## src/rtl/controle_busca_pkg.sv

```systemverilog
// -----------------------------------------------------------------------------
// controle_busca_pkg
// Shared definitions for the instruction fetch controller: state encoding,
// datapath widths, the end of the addressable instruction window and the
// address checks used on redirects and fetch attempts.
// -----------------------------------------------------------------------------
package controle_busca_pkg;

    localparam int PC_W  = 32;    // width of the program counter / byte address
    localparam int IDX_W = 8;     // width of the instruction memory word index

    // First byte address past the instruction memory (256 words of 4 bytes).
    localparam logic [PC_W-1:0] LIMITE_END = 32'h0000_0400;

    typedef enum logic [1:0] {
        OCIOSO   = 2'd0,
        BUSCANDO = 2'd1,
        ERRO     = 2'd2
    } estado_t;

    // Address lies outside the instruction memory window.
    function automatic logic fora_limite(input logic [PC_W-1:0] endereco);
        return (endereco >= LIMITE_END);
    endfunction

    // A redirect target must be word aligned and inside the window.
    function automatic logic alvo_invalido(input logic [PC_W-1:0] alvo);
        return (alvo[1:0] != 2'b00) || fora_limite(alvo);
    endfunction

endpackage

```

## src/rtl/controle_busca_if.sv

```systemverilog
// -----------------------------------------------------------------------------
// controle_busca_if
// Valid/ready instruction channel between the fetch controller and the
// decode stage.
//   instr_valida : fetch -> decode, instruction word on the channel is valid
//   instr_pronta : decode -> fetch, decode accepts the instruction this cycle
//   instr_dado   : fetch -> decode, instruction word
//   instr_pc     : fetch -> decode, byte address of instr_dado
// modport master : fetch side (controle_busca)
// modport slave  : decode side
// -----------------------------------------------------------------------------
interface controle_busca_if;
    import controle_busca_pkg::*;

    logic            instr_valida;
    logic            instr_pronta;
    logic [PC_W-1:0] instr_dado;
    logic [PC_W-1:0] instr_pc;

    modport master (
        output instr_valida,
        output instr_dado,
        output instr_pc,
        input  instr_pronta
    );

    modport slave (
        input  instr_valida,
        input  instr_dado,
        input  instr_pc,
        output instr_pronta
    );

endinterface

```

## src/rtl/controle_busca.sv

```systemverilog
// -----------------------------------------------------------------------------
// controle_busca
// Instruction fetch controller. Walks the PC through a 256-word instruction
// memory that sits beside this block (combinational read), registers each
// word with its byte address and offers it to decode over a valid/ready
// channel at up to one instruction per cycle. Accepts single-cycle redirects
// and locks into an error state on a bad redirect target or when the PC runs
// off the end of the memory; only reset leaves the error state.
//
// Ports
//   clk            : rising-edge clock
//   rst_n          : asynchronous active-low reset
//   habilitar      : level, 1 permits fetching
//   desvio_valido  : one-cycle redirect request
//   desvio_alvo    : redirect target byte address
//   endereco_mem   : word index to the instruction memory (pc[9:2])
//   dado_mem       : read data from the instruction memory
//   saida          : instruction channel to decode (master modport)
//   contador_instr : number of instructions accepted by decode (wraps)
//   erro           : high while in the error state
//
// state    | meaning
// ---------+-----------------------------------------------------------------
// OCIOSO   | fetching disabled; a held instruction may still drain
// BUSCANDO | fetching one word per cycle whenever the output slot is free
// ERRO     | bad redirect or PC out of range; frozen until reset
// -----------------------------------------------------------------------------
module controle_busca
    import controle_busca_pkg::*;
#(
    parameter logic [PC_W-1:0] PC_RESET = 32'h0000_0000
) (
    input  logic                    clk,
    input  logic                    rst_n,
    input  logic                    habilitar,
    input  logic                    desvio_valido,
    input  logic [PC_W-1:0]         desvio_alvo,
    output logic [IDX_W-1:0]        endereco_mem,
    input  logic [PC_W-1:0]         dado_mem,
    controle_busca_if.master        saida,
    output logic [15:0]             contador_instr,
    output logic                    erro
);

    estado_t         estado, estado_prox;
    logic [PC_W-1:0] pc, pc_prox;
    logic            valida_q, valida_prox;
    logic [PC_W-1:0] dado_q, dado_prox;
    logic [PC_W-1:0] ipc_q, ipc_prox;
    logic [15:0]     contador_q, contador_prox;
    logic            handshake;
    logic            slot_livre;

    // State and datapath registers.
    always_ff @(posedge clk or negedge rst_n) begin
        if (!rst_n) begin
            estado     <= OCIOSO;
            pc         <= PC_RESET;
            valida_q   <= 1'b0;
            dado_q     <= '0;
            ipc_q      <= '0;
            contador_q <= '0;
        end else begin
            estado     <= estado_prox;
            pc         <= pc_prox;
            valida_q   <= valida_prox;
            dado_q     <= dado_prox;
            ipc_q      <= ipc_prox;
            contador_q <= contador_prox;
        end
    end

    assign handshake  = valida_q && saida.instr_pronta;
    assign slot_livre = !valida_q || saida.instr_pronta;

    // Next-state and datapath update.
    always_comb begin
        estado_prox   = estado;
        pc_prox       = pc;
        valida_prox   = valida_q;
        dado_prox     = dado_q;
        ipc_prox      = ipc_q;
        contador_prox = contador_q;

        // Accepted instructions are counted in every state, and an accepted
        // instruction leaves the slot unless something new replaces it below.
        if (handshake) begin
            contador_prox = contador_q + 16'd1;
            valida_prox   = 1'b0;
        end

        case (estado)
            ERRO: begin
                // Frozen: redirects and fetches are ignored, only draining.
            end

            default: begin
                estado_prox = habilitar ? BUSCANDO : OCIOSO;

                if (desvio_valido) begin
                    // A rejected redirect keeps the PC where it was.
                    if (alvo_invalido(desvio_alvo)) begin
                        estado_prox = ERRO;
                    end else begin
                        pc_prox     = desvio_alvo;
                        valida_prox = 1'b0;
                    end
                end else if ((estado == BUSCANDO) && slot_livre) begin
                    if (fora_limite(pc)) begin
                        // Ran past the last word: nothing is loaded.
                        estado_prox = ERRO;
                    end else begin
                        dado_prox   = dado_mem;
                        ipc_prox    = pc;
                        valida_prox = 1'b1;
                        pc_prox     = pc + 32'd4;
                    end
                end
            end
        endcase
    end

    assign endereco_mem       = pc[IDX_W+1:2];
    assign saida.instr_valida = valida_q;
    assign saida.instr_dado   = dado_q;
    assign saida.instr_pc     = ipc_q;
    assign contador_instr     = contador_q;
    assign erro               = (estado == ERRO);

endmodule

```

## src/flat_wrapper.sv

```systemverilog
// flat-port wrapper written by rule: the top's interface ports become plain ports
module controle_busca_flat import controle_busca_pkg::*;
#(
    parameter logic [PC_W-1:0] PC_RESET = 32'h0000_0000
)
  (clk, rst_n, habilitar, desvio_valido, desvio_alvo, endereco_mem, dado_mem, contador_instr, erro, saida_instr_valida, saida_instr_dado, saida_instr_pc, saida_instr_pronta);
  controle_busca_if saida_i ();
  input  logic clk;
  input  logic rst_n;
  input  logic habilitar;
  input  logic desvio_valido;
  input  logic [PC_W-1:0] desvio_alvo;
  output logic [IDX_W-1:0] endereco_mem;
  input  logic [PC_W-1:0] dado_mem;
  output logic [15:0] contador_instr;
  output logic erro;
  output wire logic [$bits(saida_i.instr_valida)-1:0] saida_instr_valida;
  output wire logic [$bits(saida_i.instr_dado)-1:0] saida_instr_dado;
  output wire logic [$bits(saida_i.instr_pc)-1:0] saida_instr_pc;
  input wire logic [$bits(saida_i.instr_pronta)-1:0] saida_instr_pronta;
  assign saida_instr_valida = saida_i.instr_valida;
  assign saida_instr_dado = saida_i.instr_dado;
  assign saida_instr_pc = saida_i.instr_pc;
  assign saida_i.instr_pronta = saida_instr_pronta;
  controle_busca #(.PC_RESET(PC_RESET)) u_core (.clk(clk), .rst_n(rst_n), .habilitar(habilitar), .desvio_valido(desvio_valido), .desvio_alvo(desvio_alvo), .endereco_mem(endereco_mem), .dado_mem(dado_mem), .saida(saida_i), .contador_instr(contador_instr), .erro(erro));
endmodule
```

## config.mk

```make
export PLATFORM = ihp-sg13g2
export DESIGN_NAME = controle_busca_flat
export DESIGN_NICKNAME = d
export VERILOG_FILES = /design/src/rtl/controle_busca_pkg.sv /design/src/rtl/controle_busca_if.sv /design/src/rtl/controle_busca.sv /design/src/flat_wrapper.sv
export SDC_FILE = /design/constraint.sdc
export NUM_CORES = 1
export LEC_CHECK = 0
export BUFFER_PORTS_ARGS = -buffer_cell sg13g2_buf_2
export CAP_MARGIN = 5
export CORE_MARGIN = 22
export CORE_UTILIZATION = 51
export DETAILED_ROUTE_END_ITERATION = 8
export HOLD_SLACK_MARGIN = 0.05
export PLACE_DENSITY = 0.81
export SYNTH_ARGS = -nofsm -noshare
export SYNTH_HDL_FRONTEND = slang
export SYNTH_SLANG_ARGS = --single-unit
```

## constraint.sdc

```tcl
create_clock -name clk -period 1.74 [get_ports clk]
set_input_delay 0.348 -clock clk [delete_from_list [all_inputs] [get_ports clk]]
set_output_delay 0.348 -clock clk [all_outputs]
set_load 0.05 [all_outputs]
```

* Word-level counts from Yosys, hierarchy flattened
Cells that the tools add are included.
** Storage, ports and cells
- Bits in registers :: 115
- Bits of input ports :: 69
- Output and inout port bits :: 90
- Word-level logic and storage cells :: 41
** Operators by class
- Add/sub/neg operators :: 2
- Order comparisons :: 2
- Eq/ne operators :: 4
- Muxes and demuxes :: 15
- Bitwise operators :: 3
- Reduce and logical (&&, ||, !) cells :: 9
** Operators with widths (count)
- two-way mux 32 bit :: 4
- >= comparator 32 x 11 -> 1 bit (second input constant) :: 2
- adder 32 x 3 -> 32 bit (second input constant) :: 1
- adder 16 x 1 -> 16 bit (second input constant) :: 1
- two-way mux 2 bit :: 4
- AND reduction 4 bit :: 2
- two-way mux 1 bit :: 7
- inequality test 2 bit (second input constant) :: 2
- nonzero test 2 bit :: 2
- NOT 1 bit :: 3
- equality test 2 x 1 -> 1 bit (second input constant) :: 1
- equality test 2 bit (second input constant) :: 1
- logical AND 1 bit :: 2
- logical OR 1 bit :: 2
- zero test 1 bit :: 1

* Longest topological paths before layout
Gate-level depths: netlist of the first run.
- Depth in word-level cells :: 6
- Mapped depth :: 8
- Gate-level depth less buffers :: 5

* Worst setup path before layout of the first run
OpenSTA, ideal clock, no wires.
- Kind :: reg-to-reg
- From :: register u_core.valida_q, in the netlist u_core.saida.instr_valida
- To :: register u_core.contador_q[15], in the netlist u_core.contador_instr[15]
- Library setup time :: 0.129 ns
- Data arrival time :: 1.219 ns
- Data required time :: 1.611 ns
- Setup slack :: 0.392 ns
- Cell stages (with the launch flop) :: 6
- Path buffers :: 0
- Period minus slack after synthesis :: 1.348 ns
- Path through :: dfrbpq_1 > and4_1 > nand4_1 > nor3_1 > nand3_1 > xnor2_1
** Between the ends
- Word-level cells in the longest chain between the ends :: 1
** Ends and longest elaborated chain
- from (decl) :: line controle_busca.sv:47 : logic valida_q, valida_prox;
- from (signal assigned) :: line controle_busca.sv:66 : valida_q <= valida_prox;
- logical AND 1 bit :: line controle_busca.sv:73 : assign handshake = valida_q && saida.instr_pronta;
- to (signal assigned) :: line controle_busca.sv:69 : contador_q <= contador_prox;
- to (decl) :: line controle_busca.sv:50 : logic [15:0] contador_q, contador_prox;
No other way between the ends.
A chain may end at the register's enable or synchronous reset.

* Final worst setup path of the first run
- From :: register u_core.estado[0]
- To :: output port erro
** Between the ends
- Word-level cells in the longest chain between the ends :: 1
** Ends and longest elaborated chain
- from (decl) :: line controle_busca.sv:45 : estado_t estado, estado_prox;
- from (signal assigned) :: line controle_busca.sv:64 : estado <= estado_prox;
- equality test 2 bit :: line controle_busca.sv:128 : assign erro = (estado == ERRO);
- to (decl) :: line flat_wrapper.sv:16 : output logic erro;
No other way between the ends.

==> flow_summary.toml, run 1 <==
[run_status]
status = "finished with violations"
violations = "fanout limit"

[finish]
utilization_pct = 68.2
drive_above_1_share_pct = 37.0
fin_cells = 602
diodes = 0
design_area_um2 = 10900
layout-area-overhead-vs-synth_pct = 29.3
fin_nets = 660
fillers = 722

[pwr]
leakage_nw = 395
p_sw_share_pct = 14.8
p_seq_share_pct = 60.6
vdd_drop_max_v = 0.00795
power_density_nw_per_um2 = 536
power_frac_comb_pct = 2.0
internal_power_mw = 4.98
clkPwrFrac_pct = 37.4
p_total_mw = 5.85
net-switching-power_mw = 0.864

[worst_setup_path]
crit_arrival_ps = 1250
critPathTopFamily = "buffers and inverters"
path_depth = 4
cp_slowest_cell = "buf_2"
r2r_end = "u_core.saida.instr_dado[22]"
worstPathCellList = "nand2b_1 -> inv_1 -> buf_1 -> buf_2"
end_kind = "primary output"
critPathKind = "reg2out"
path_buf_inv = 3
r2r_slack_ps = 190
cp.required_ps = 1390
rr_startpoint = "u_core.pc[10]"
crit_start = "u_core.estado[0]"
startpoint_type = "flop"
crit_end = "erro"
cpPeakStageDelay_ps = 200
crit_fanout = 8
r2r_cells = 6

[global_routing]
antenna_found_initial = 0
grt_pass1_vias = 3662
overflow = 0
grt_pass1_wl_um = 25600
grt_util_all_layers_pct = 7.85
grt_max_degree = 17

[yosys]
yosysSeqAreaShare_pct = 66.8
syn_nets = 426
ys_top_cells_by_area = "dfrbpq_1, mux2_1, nor2b_1"
synth_top_area_share_pct = 66.8
yosysTopAreaCell = "dfrbpq_1"
synthCells = 357
ys_top_cells_by_count = "dfrbpq_1, nor2b_1, mux2_1"
synth-seq-cells = 115
ys_warn_count = 1
ys_types = 27
syn_area_um2 = 8430
yosysMostFrequentCell = "dfrbpq_1"
synth_area_per_cell_um2 = 23.6
synth-main-ff-cell = "dfrbpq_1"

[detailed_routing]
ant_nets = 0
dr.max_layer_used = "Metal5"
avgViaCountPerCell = 5.64
num_vias = 3393
initialDrtViolationCount = 130
wl_metal4_um = 251
drt-metal2-wl_um = 9780
avgRoutedWirePerCell_um = 29.1
drt-total-wl_um = 17500
metal3_length_um = 7470
drtPass1Iterations = 4
drc = 0

[place]
io_buffers = 158
dp_cells = 540
dp_hpwl_um = 13700
place_area_um2 = 9970
place_ws_ps = 97.4
gp_congestion = 0.520

[clock_network]
cts_buffers = 49
path_clk_slew_ps = 40
h-tree-depth = 5
cts_tree = "done"
cts_setup_buffers = 0
cts_buffer_depth = 3
root_buffer = "buf_4"
cts_sinks = 115
clock_latency_ps = 420

[timing]
maxSlewHeadroom_pct = 83.9
fanout_violations = 1
tightestPinTransition_ps = 404
setup_viol = 0
period_share_pct = 91.9
tns_ps = 0
fmax_ghz = 0.625
timing.hold.ws_ps = 71.3
skew_ps = 10.3
setup_ws_ps = 140
min_period_ps = 1600
hold_viol = 0
timing.final.max_slew_violations = 0
rsz0062_at_grt = "false"

[flow_run]
cap_violations = 0

[die]
initial_core_util_pct = 52.7
row_count = 33
fp.coreArea_um2 = 16000
nWellTaps = 0
num_io_pins = 159
die_w_um = 173
fp.dieH_um = 173
dieArea_um2 = 29800

[hold_path]
min_path_type = "in2reg"
[power groups by stage]
stage	Combinational, mW	Clock (mW)	Sequential [mW]
after CTS	0.118	2.20	3.54
after global placement	0.114	0	3.58
final	0.117	2.19	3.54
after global routing	0.128	2.35	3.54
after detailed placement	0.117	0	3.58
after floorplan	0.0137	0	3.58
[kinds of logic (layout without fill, tap and decap cells)]
logic type                after synthesis  after routing  share of synthesized area, %
DFF                                   115            115                          66.8
and+or+nand+nor                       115            115                          13.5
muxes                                  42             42                          9.04
AOI/OAI and AO/OA                      35             35                          4.06
buffers and inverters                  34            279                          3.79
xor gates and xnor gates               16             16                          2.75
[what timing repair did]
item,CTS,global route
hold buffers,0,0
endpoints found under the setup margin,0,2
resized for setup,0,1
[worst min-delay path by stage]
stage	start	endpoint	slack [ps]	cells past startpoint
3_5_place_dp	u_core.saida.instr_pc[19]	u_core.saida.instr_pc[19]	270	1
5_1_grt	habilitar	u_core.estado[0]	60	3
4_1_cts	habilitar	u_core.estado[0]	60	3
3_3_place_gp	u_core.pc[23]	u_core.pc[23]	260	1
6_report	habilitar	u_core.estado[0]	70	3
2_1_floorplan	u_core.pc[31]	u_core.pc[31]	260	1
[state kept, by name, indices dropped and copies added (netlist names)]
name	cells
u_core.estado	2
u_core.saida.instr_pc	32
u_core.saida.instr_valida	1
u_core.pc	32
u_core.contador_instr	16
u_core.saida.instr_dado	32
[routing by layer]
metal   vias up  global-route usage (%)
Metal1     1801                       -
Metal2     1542                    20.5
Metal3       48                    11.9
Metal4        2                       0
Metal5        -                       0
[cell usage in the layout, fill, tap and decap left out]
| cell type | Yosys | final |
|---|---|---|
| buf_2 | 3 | 166 |
| dfrbpq_1 | 115 | 115 |
| nor2b_1 | 45 | 45 |
| mux2_1 | 42 | 42 |
| buf_1 | 13 | 40 |
| buf_4 | 3 | 33 |
| inv_1 | 11 | 24 |
| o21ai_1 | 17 | 17 |
| buf_8 | 4 | 16 |
| nand3_1 | 13 | 13 |
| xnor2_1 | 13 | 13 |
| nand2_1 | 9 | 9 |
| nand2b_1 | 8 | 8 |
| nand4_1 | 8 | 8 |
| nor4_1 | 8 | 8 |
| a21oi_1 | 8 | 8 |
| nor2_1 | 7 | 7 |
| a22oi_1 | 7 | 7 |
| nor4_2 | 5 | 5 |
| nor3_1 | 5 | 4 |
| and4_1 | 3 | 3 |
| xor2_1 | 3 | 3 |
| or3_1 | 2 | 2 |
| nor3_2 | 1 | 2 |
| a21o_1 | 2 | 2 |
| a21oi_2 | 1 | 1 |
| and3_1 | 1 | 1 |
[area by class of cell]
class                   instances  area, µm²  share of cell area, %
flip-flops and latches        115       5630                   51.7
inverters                      11       59.9                  0.549
multi-input cells             208       2490                   22.8
clock buffers                  49        856                   7.85
repair buffers                206       1800                   16.5
clock inverters                13       70.8                  0.649
[tightest hold or removal path: stages]
cell	delay, ps
buf_2	60
inv_1	30
nor2_1	30
No activity file was read; power rests on OpenSTA's default activity.
==> run 2: changes to the inputs <==
--- a/config.mk
+++ b/config.mk
@@ -11,6 +11,7 @@
 export CORE_UTILIZATION = 51
 export DETAILED_ROUTE_END_ITERATION = 8
 export HOLD_SLACK_MARGIN = 0.05
+export MAX_ROUTING_LAYER = Metal4
 export PLACE_DENSITY = 0.81
 export SYNTH_ARGS = -nofsm -noshare
 export SYNTH_HDL_FRONTEND = slang
==> run 2 against run 1 <==
The run still ends with fanout limit unresolved. Critical endpoint unchanged. Non-clock buffer count is the same. Clock skew is 2.0 ps higher. Combinational power barely moved. Fmax rose by 0.15%. Worst setup slack improved by 2.4 ps. Wire length is essentially flat. Hold slack worse by 1.8 ps.
==> flow_summary.toml, run 2 (synthesis results as in run 1) <==
[pwr]
p_total_mw = 5.85
power_frac_comb_pct = 2.0
vdd_drop_max_v = 0.00786
leakage_nw = 395
internal_power_mw = 4.98
p_sw_share_pct = 14.8
clkPwrFrac_pct = 37.4
net-switching-power_mw = 0.863
p_seq_share_pct = 60.6
power_density_nw_per_um2 = 536

[detailed_routing]
num_vias = 3393
avgViaCountPerCell = 5.64
avgRoutedWirePerCell_um = 29.1
drc = 0
initialDrtViolationCount = 142
drt-total-wl_um = 17500
ant_nets = 0
drtPass1Iterations = 4

[timing]
period_share_pct = 91.8
tightestPinTransition_ps = 408
fanout_violations = 1
rsz0062_at_grt = "false"
skew_ps = 12.3
maxSlewHeadroom_pct = 83.7
fmax_ghz = 0.626
timing.final.max_slew_violations = 0
tns_ps = 0
min_period_ps = 1600
setup_viol = 0
hold_viol = 0

[worst_setup_path]
end_kind = "primary output"
startpoint_type = "flop"
cp.required_ps = 1390
crit_start = "u_core.estado[0]"
r2r_slack_ps = 190
r2r_end = "u_core.saida.instr_dado[22]"
crit_arrival_ps = 1250
crit_end = "erro"
critPathKind = "reg2out"
r2r_cells = 6
crit_fanout = 8
rr_startpoint = "u_core.pc[10]"

[clock_network]
root_buffer = "buf_4"
cts_buffers = 49
cts_buffer_depth = 3
h-tree-depth = 5
cts_sinks = 115
cts_tree = "done"
ctsHoldBuffers = 0
clock_latency_ps = 420
path_clk_slew_ps = 40

[finish]
fin_nets = 660
seq_area_um2 = 5630
final_common_cell = "buf_2"
layout_common_cells = "buf_2, dfrbpq_1, nor2b_1"
diodes = 0
fillers = 722
layout-area-overhead-vs-synth_pct = 29.3
multi_input_area_um2 = 2490
drive_above_1_share_pct = 37.0

[die]
die_w_um = 173
fp.dieH_um = 173
initial_core_util_pct = 52.7
dieArea_um2 = 29800
fp.coreArea_um2 = 16000
row_count = 33
num_io_pins = 159
nWellTaps = 0

[place]
gp_congestion = 0.644
io_buffers = 158
dp_hpwl_um = 13700

[run_status]
violations = "fanout limit"
status = "finished with violations"

[global_routing]
grt_pass1_wl_um = 25600
grt_util_all_layers_pct = 10.9
overflow = 0
antenna_found_initial = 0
grt_pass1_vias = 3678
grt_max_degree = 17

[hold_path]
min_path_type = "in2reg"

[flow_run]
cap_violations = 0
==> run 2: cell counts in the layout (fill, tap and decap cells not counted) <==
Identical to the previous run, type by type.
==> run 2: worst min path at each step <==
| stage | endpoint | slack, ps | startpoint | cells after the start |
|---|---|---|---|---|
| 3_3_place_gp | u_core.pc[23] | 260 | u_core.pc[23] | 1 |
| 3_5_place_dp | u_core.saida.instr_pc[19] | 270 | u_core.saida.instr_pc[19] | 1 |
| 2_1_floorplan | u_core.pc[31] | 260 | u_core.pc[31] | 1 |
| 4_1_cts | u_core.estado[0] | 60 | habilitar | 3 |
| 6_report | u_core.estado[0] | 70 | habilitar | 3 |
| 5_1_grt | u_core.estado[0] | 50 | habilitar | 3 |
==> run 2: layer usage <==
layer	wire (µm)	track usage [%]	part of all wire, %	vias to the layer above
Metal5	0	-	0	-
Metal3	7470	11.9	43	45
Metal2	9750	20.6	56	1547
Metal4	297	0	1.7	0
Metal1	-	-	-	1801
==> run 2: final cells by class <==
type / count / area share (%)
multi-input combinational: 208 / 22.8
timing repair buffer: 206 / 16.5
clock inverter: 13 / 0.649
sequential: 115 / 51.7
inverter: 11 / 0.549
clock buffer: 49 / 7.85
==> run 2: repair_timing <==
item | in CTS | in global routing
setup endpoints to repair | 0 | 2
resized for setup | 0 | 1
setup buffers | 0 | 0
==> run 2: critical path: stages (launching register included) <==
cell,delay [ps]
dfrbpq_1,190
nand2b_1,170
inv_1,80
buf_1,180
buf_2,200
==> run 2: power by group through the flow <==
stage,registers [mW],logic (mW),clock network (mW)
2_1_floorplan,3.58,0.0137,0
3_3_place_gp,3.58,0.114,0
3_5_place_dp,3.58,0.117,0
4_1_cts,3.54,0.118,2.20
5_1_grt,3.54,0.128,2.35
6_report,3.54,0.117,2.18
==> run 2: through the flow <==
stage / cells / hold WS, ps / cell area (µm²) / setup slack, ps / utilization, %
floorplan: 357 / 256 / 8430 / 392 / -
global placement: 540 / 265 / 9970 / 151 / 62.4
detailed placement: 540 / 266 / 9970 / 97.4 / 62.4
CTS: 602 / 59.6 / 10900 / 94.9 / 68.2
global route: 602 / 54.8 / 10900 / 45.8 / 68.2
finish: 602 / 69.4 / 10900 / 143 / 68.2
==> run 3: changes to the inputs <==
--- a/config.mk
+++ b/config.mk
@@ -5,7 +5,7 @@
 export SDC_FILE = /design/constraint.sdc
 export NUM_CORES = 1
 export LEC_CHECK = 0
-export BUFFER_PORTS_ARGS = -buffer_cell sg13g2_buf_2
+export BUFFER_PORTS_ARGS = -buffer_cell sg13g2_buf_1
 export CAP_MARGIN = 5
 export CORE_MARGIN = 22
 export CORE_UTILIZATION = 51
==> run 3 against run 2 <==
The run still ends with fanout limit unresolved. Core utilization decreased by 1.8 points. Register-to-register slack about the same. Largest power group unchanged. Clock power about the same. Critical path depth decreased by 1. Clock skew decreased by 4.6 ps. Worst setup slack improved by 28 ps. Sequential cell count unchanged. Sequential power about the same. Final cell count unchanged. Die area unchanged. Critical endpoint unchanged.
==> flow_summary.toml, run 3 (synthesis results as in run 1) <==
[pwr]
power_density_nw_per_um2 = 549
vdd_drop_max_v = 0.00655
leakage_nw = 403

[clock_network]
cts_sinks = 115
clock_latency_ps = 420
root_buffer = "buf_4"
cts_resized = 0
path_clk_slew_ps = 30
cts_buffers = 49
cts_buffer_depth = 3
cts_tree = "done"
cts_setup_buffers = 0
ctsHoldBuffers = 0
h-tree-depth = 5

[timing]
maxSlewHeadroom_pct = 83.3
skew_ps = 7.63
period_share_pct = 90.2
timing.final.max_slew_violations = 0
rsz0062_at_grt = "false"
fanout_violations = 1
setup_viol = 0
fmax_ghz = 0.637
tns_ps = 0
hold_viol = 0
tightestPinTransition_ps = 418
min_period_ps = 1570

[finish]
fin_cells = 602
fillers = 733
layout-area-overhead-vs-synth_pct = 25.8
drive_above_1_share_pct = 9.97
layout_common_cells = "buf_1, dfrbpq_1, nor2b_1"
fin_nets = 660
utilization_pct = 66.3
final_common_cell = "buf_1"
diodes = 0

[detailed_routing]
drt-total-wl_um = 17600
avgViaCountPerCell = 5.71
drc = 0
drtPass1Iterations = 5
num_vias = 3440
ant_nets = 0
initialDrtViolationCount = 160
avgRoutedWirePerCell_um = 29.2

[worst_setup_path]
cp.required_ps = 1390
startpoint_type = "flop"
critPathKind = "reg2out"
crit_fanout = 7
end_kind = "primary output"
crit_arrival_ps = 1220

[die]
dieArea_um2 = 29800
initial_core_util_pct = 52.7
row_count = 33
nWellTaps = 0
die_w_um = 173
fp.coreArea_um2 = 16000
num_io_pins = 159
fp.dieH_um = 173

[global_routing]
grt_max_degree = 17
antenna_found_initial = 0
grt_util_all_layers_pct = 11.2
grt_pass1_wl_um = 26400
grt_pass1_vias = 3701
overflow = 0

[flow_run]
cap_violations = 0

[run_status]
status = "finished with violations"
violations = "fanout limit"

[place]
dp_cells = 540
dp_hpwl_um = 13800
io_buffers = 158
gp_congestion = 0.642

[hold_path]
min_path_type = "in2reg"
-- run 3: cell types whose count changed in the layout (fill, tap and decap cells not counted) --
cell,previous run,this run
buf_2,166,3
nor3_1,4,5
nor3_2,2,1
buf_1,40,202
buf_4,33,34
-- run 3: critical path: stages, from the launching register on --
cell      delay, ps
dfrbpq_1        190
nand2b_1        180
inv_1           180
buf_1           250
-- run 3: path summary, 6_finish.rpt --
check,from,to,slack [ps],cells past startpoint
worst max-delay path,u_core.estado[0],erro,170,3
worst min-delay path,habilitar,u_core.estado[0],70,3
worst max register to register,u_core.pc[10],u_core.saida.instr_dado[8],180,6
worst min register to register,u_core.saida.instr_pc[31],u_core.saida.instr_pc[31],270,1
max in group asynchronous,rst_n,u_core.contador_instr[6],1000,3
min in group asynchronous,rst_n,u_core.saida.instr_pc[22],390,2
-- run 3: power by group --
group | internal (mW) | switching (mW) | total [mW]
clock | 1.38 | 0.794 | 2.18
sequential | 3.54 | 0.00000000494 | 3.54
combinational | 0.0384 | 0.0612 | 0.0996
total | 4.97 | 0.855 | 5.82
-- run 3: layout make-up --
cell class / instances / area (µm²) / share of cell area [%]
sequential: 115 / 5630 / 53.1
clock buffer: 49 / 856 / 8.07
clock inverter: 13 / 70.8 / 0.667
inverter: 11 / 59.9 / 0.564
multi-input combinational: 208 / 2480 / 23.4
timing repair buffer: 206 / 1510 / 14.2
-- run 3: stage by stage --
stage | area (µm²) | power, mW | hold WS, ps | setup WS [ps]
6_report | 10600 | 5.82 | 73.4 | 171
5_1_grt | 10600 | 6.00 | 70.6 | 50.4
4_1_cts | 10600 | 5.85 | 62.2 | 156
3_5_place_dp | 9680 | 3.68 | 266 | 138
3_3_place_gp | 9680 | 3.68 | 264 | 197
2_1_floorplan | 8430 | 3.60 | 256 | 392
-- run 3: metal layers --
layer | wire length, µm | GRT usage, % | vias up
Metal5 | 0 | - | -
Metal1 | - | - | 1807
Metal2 | 9820 | 21.3 | 1566
Metal4 | 244 | 0 | 0
Metal3 | 7540 | 11.9 | 67
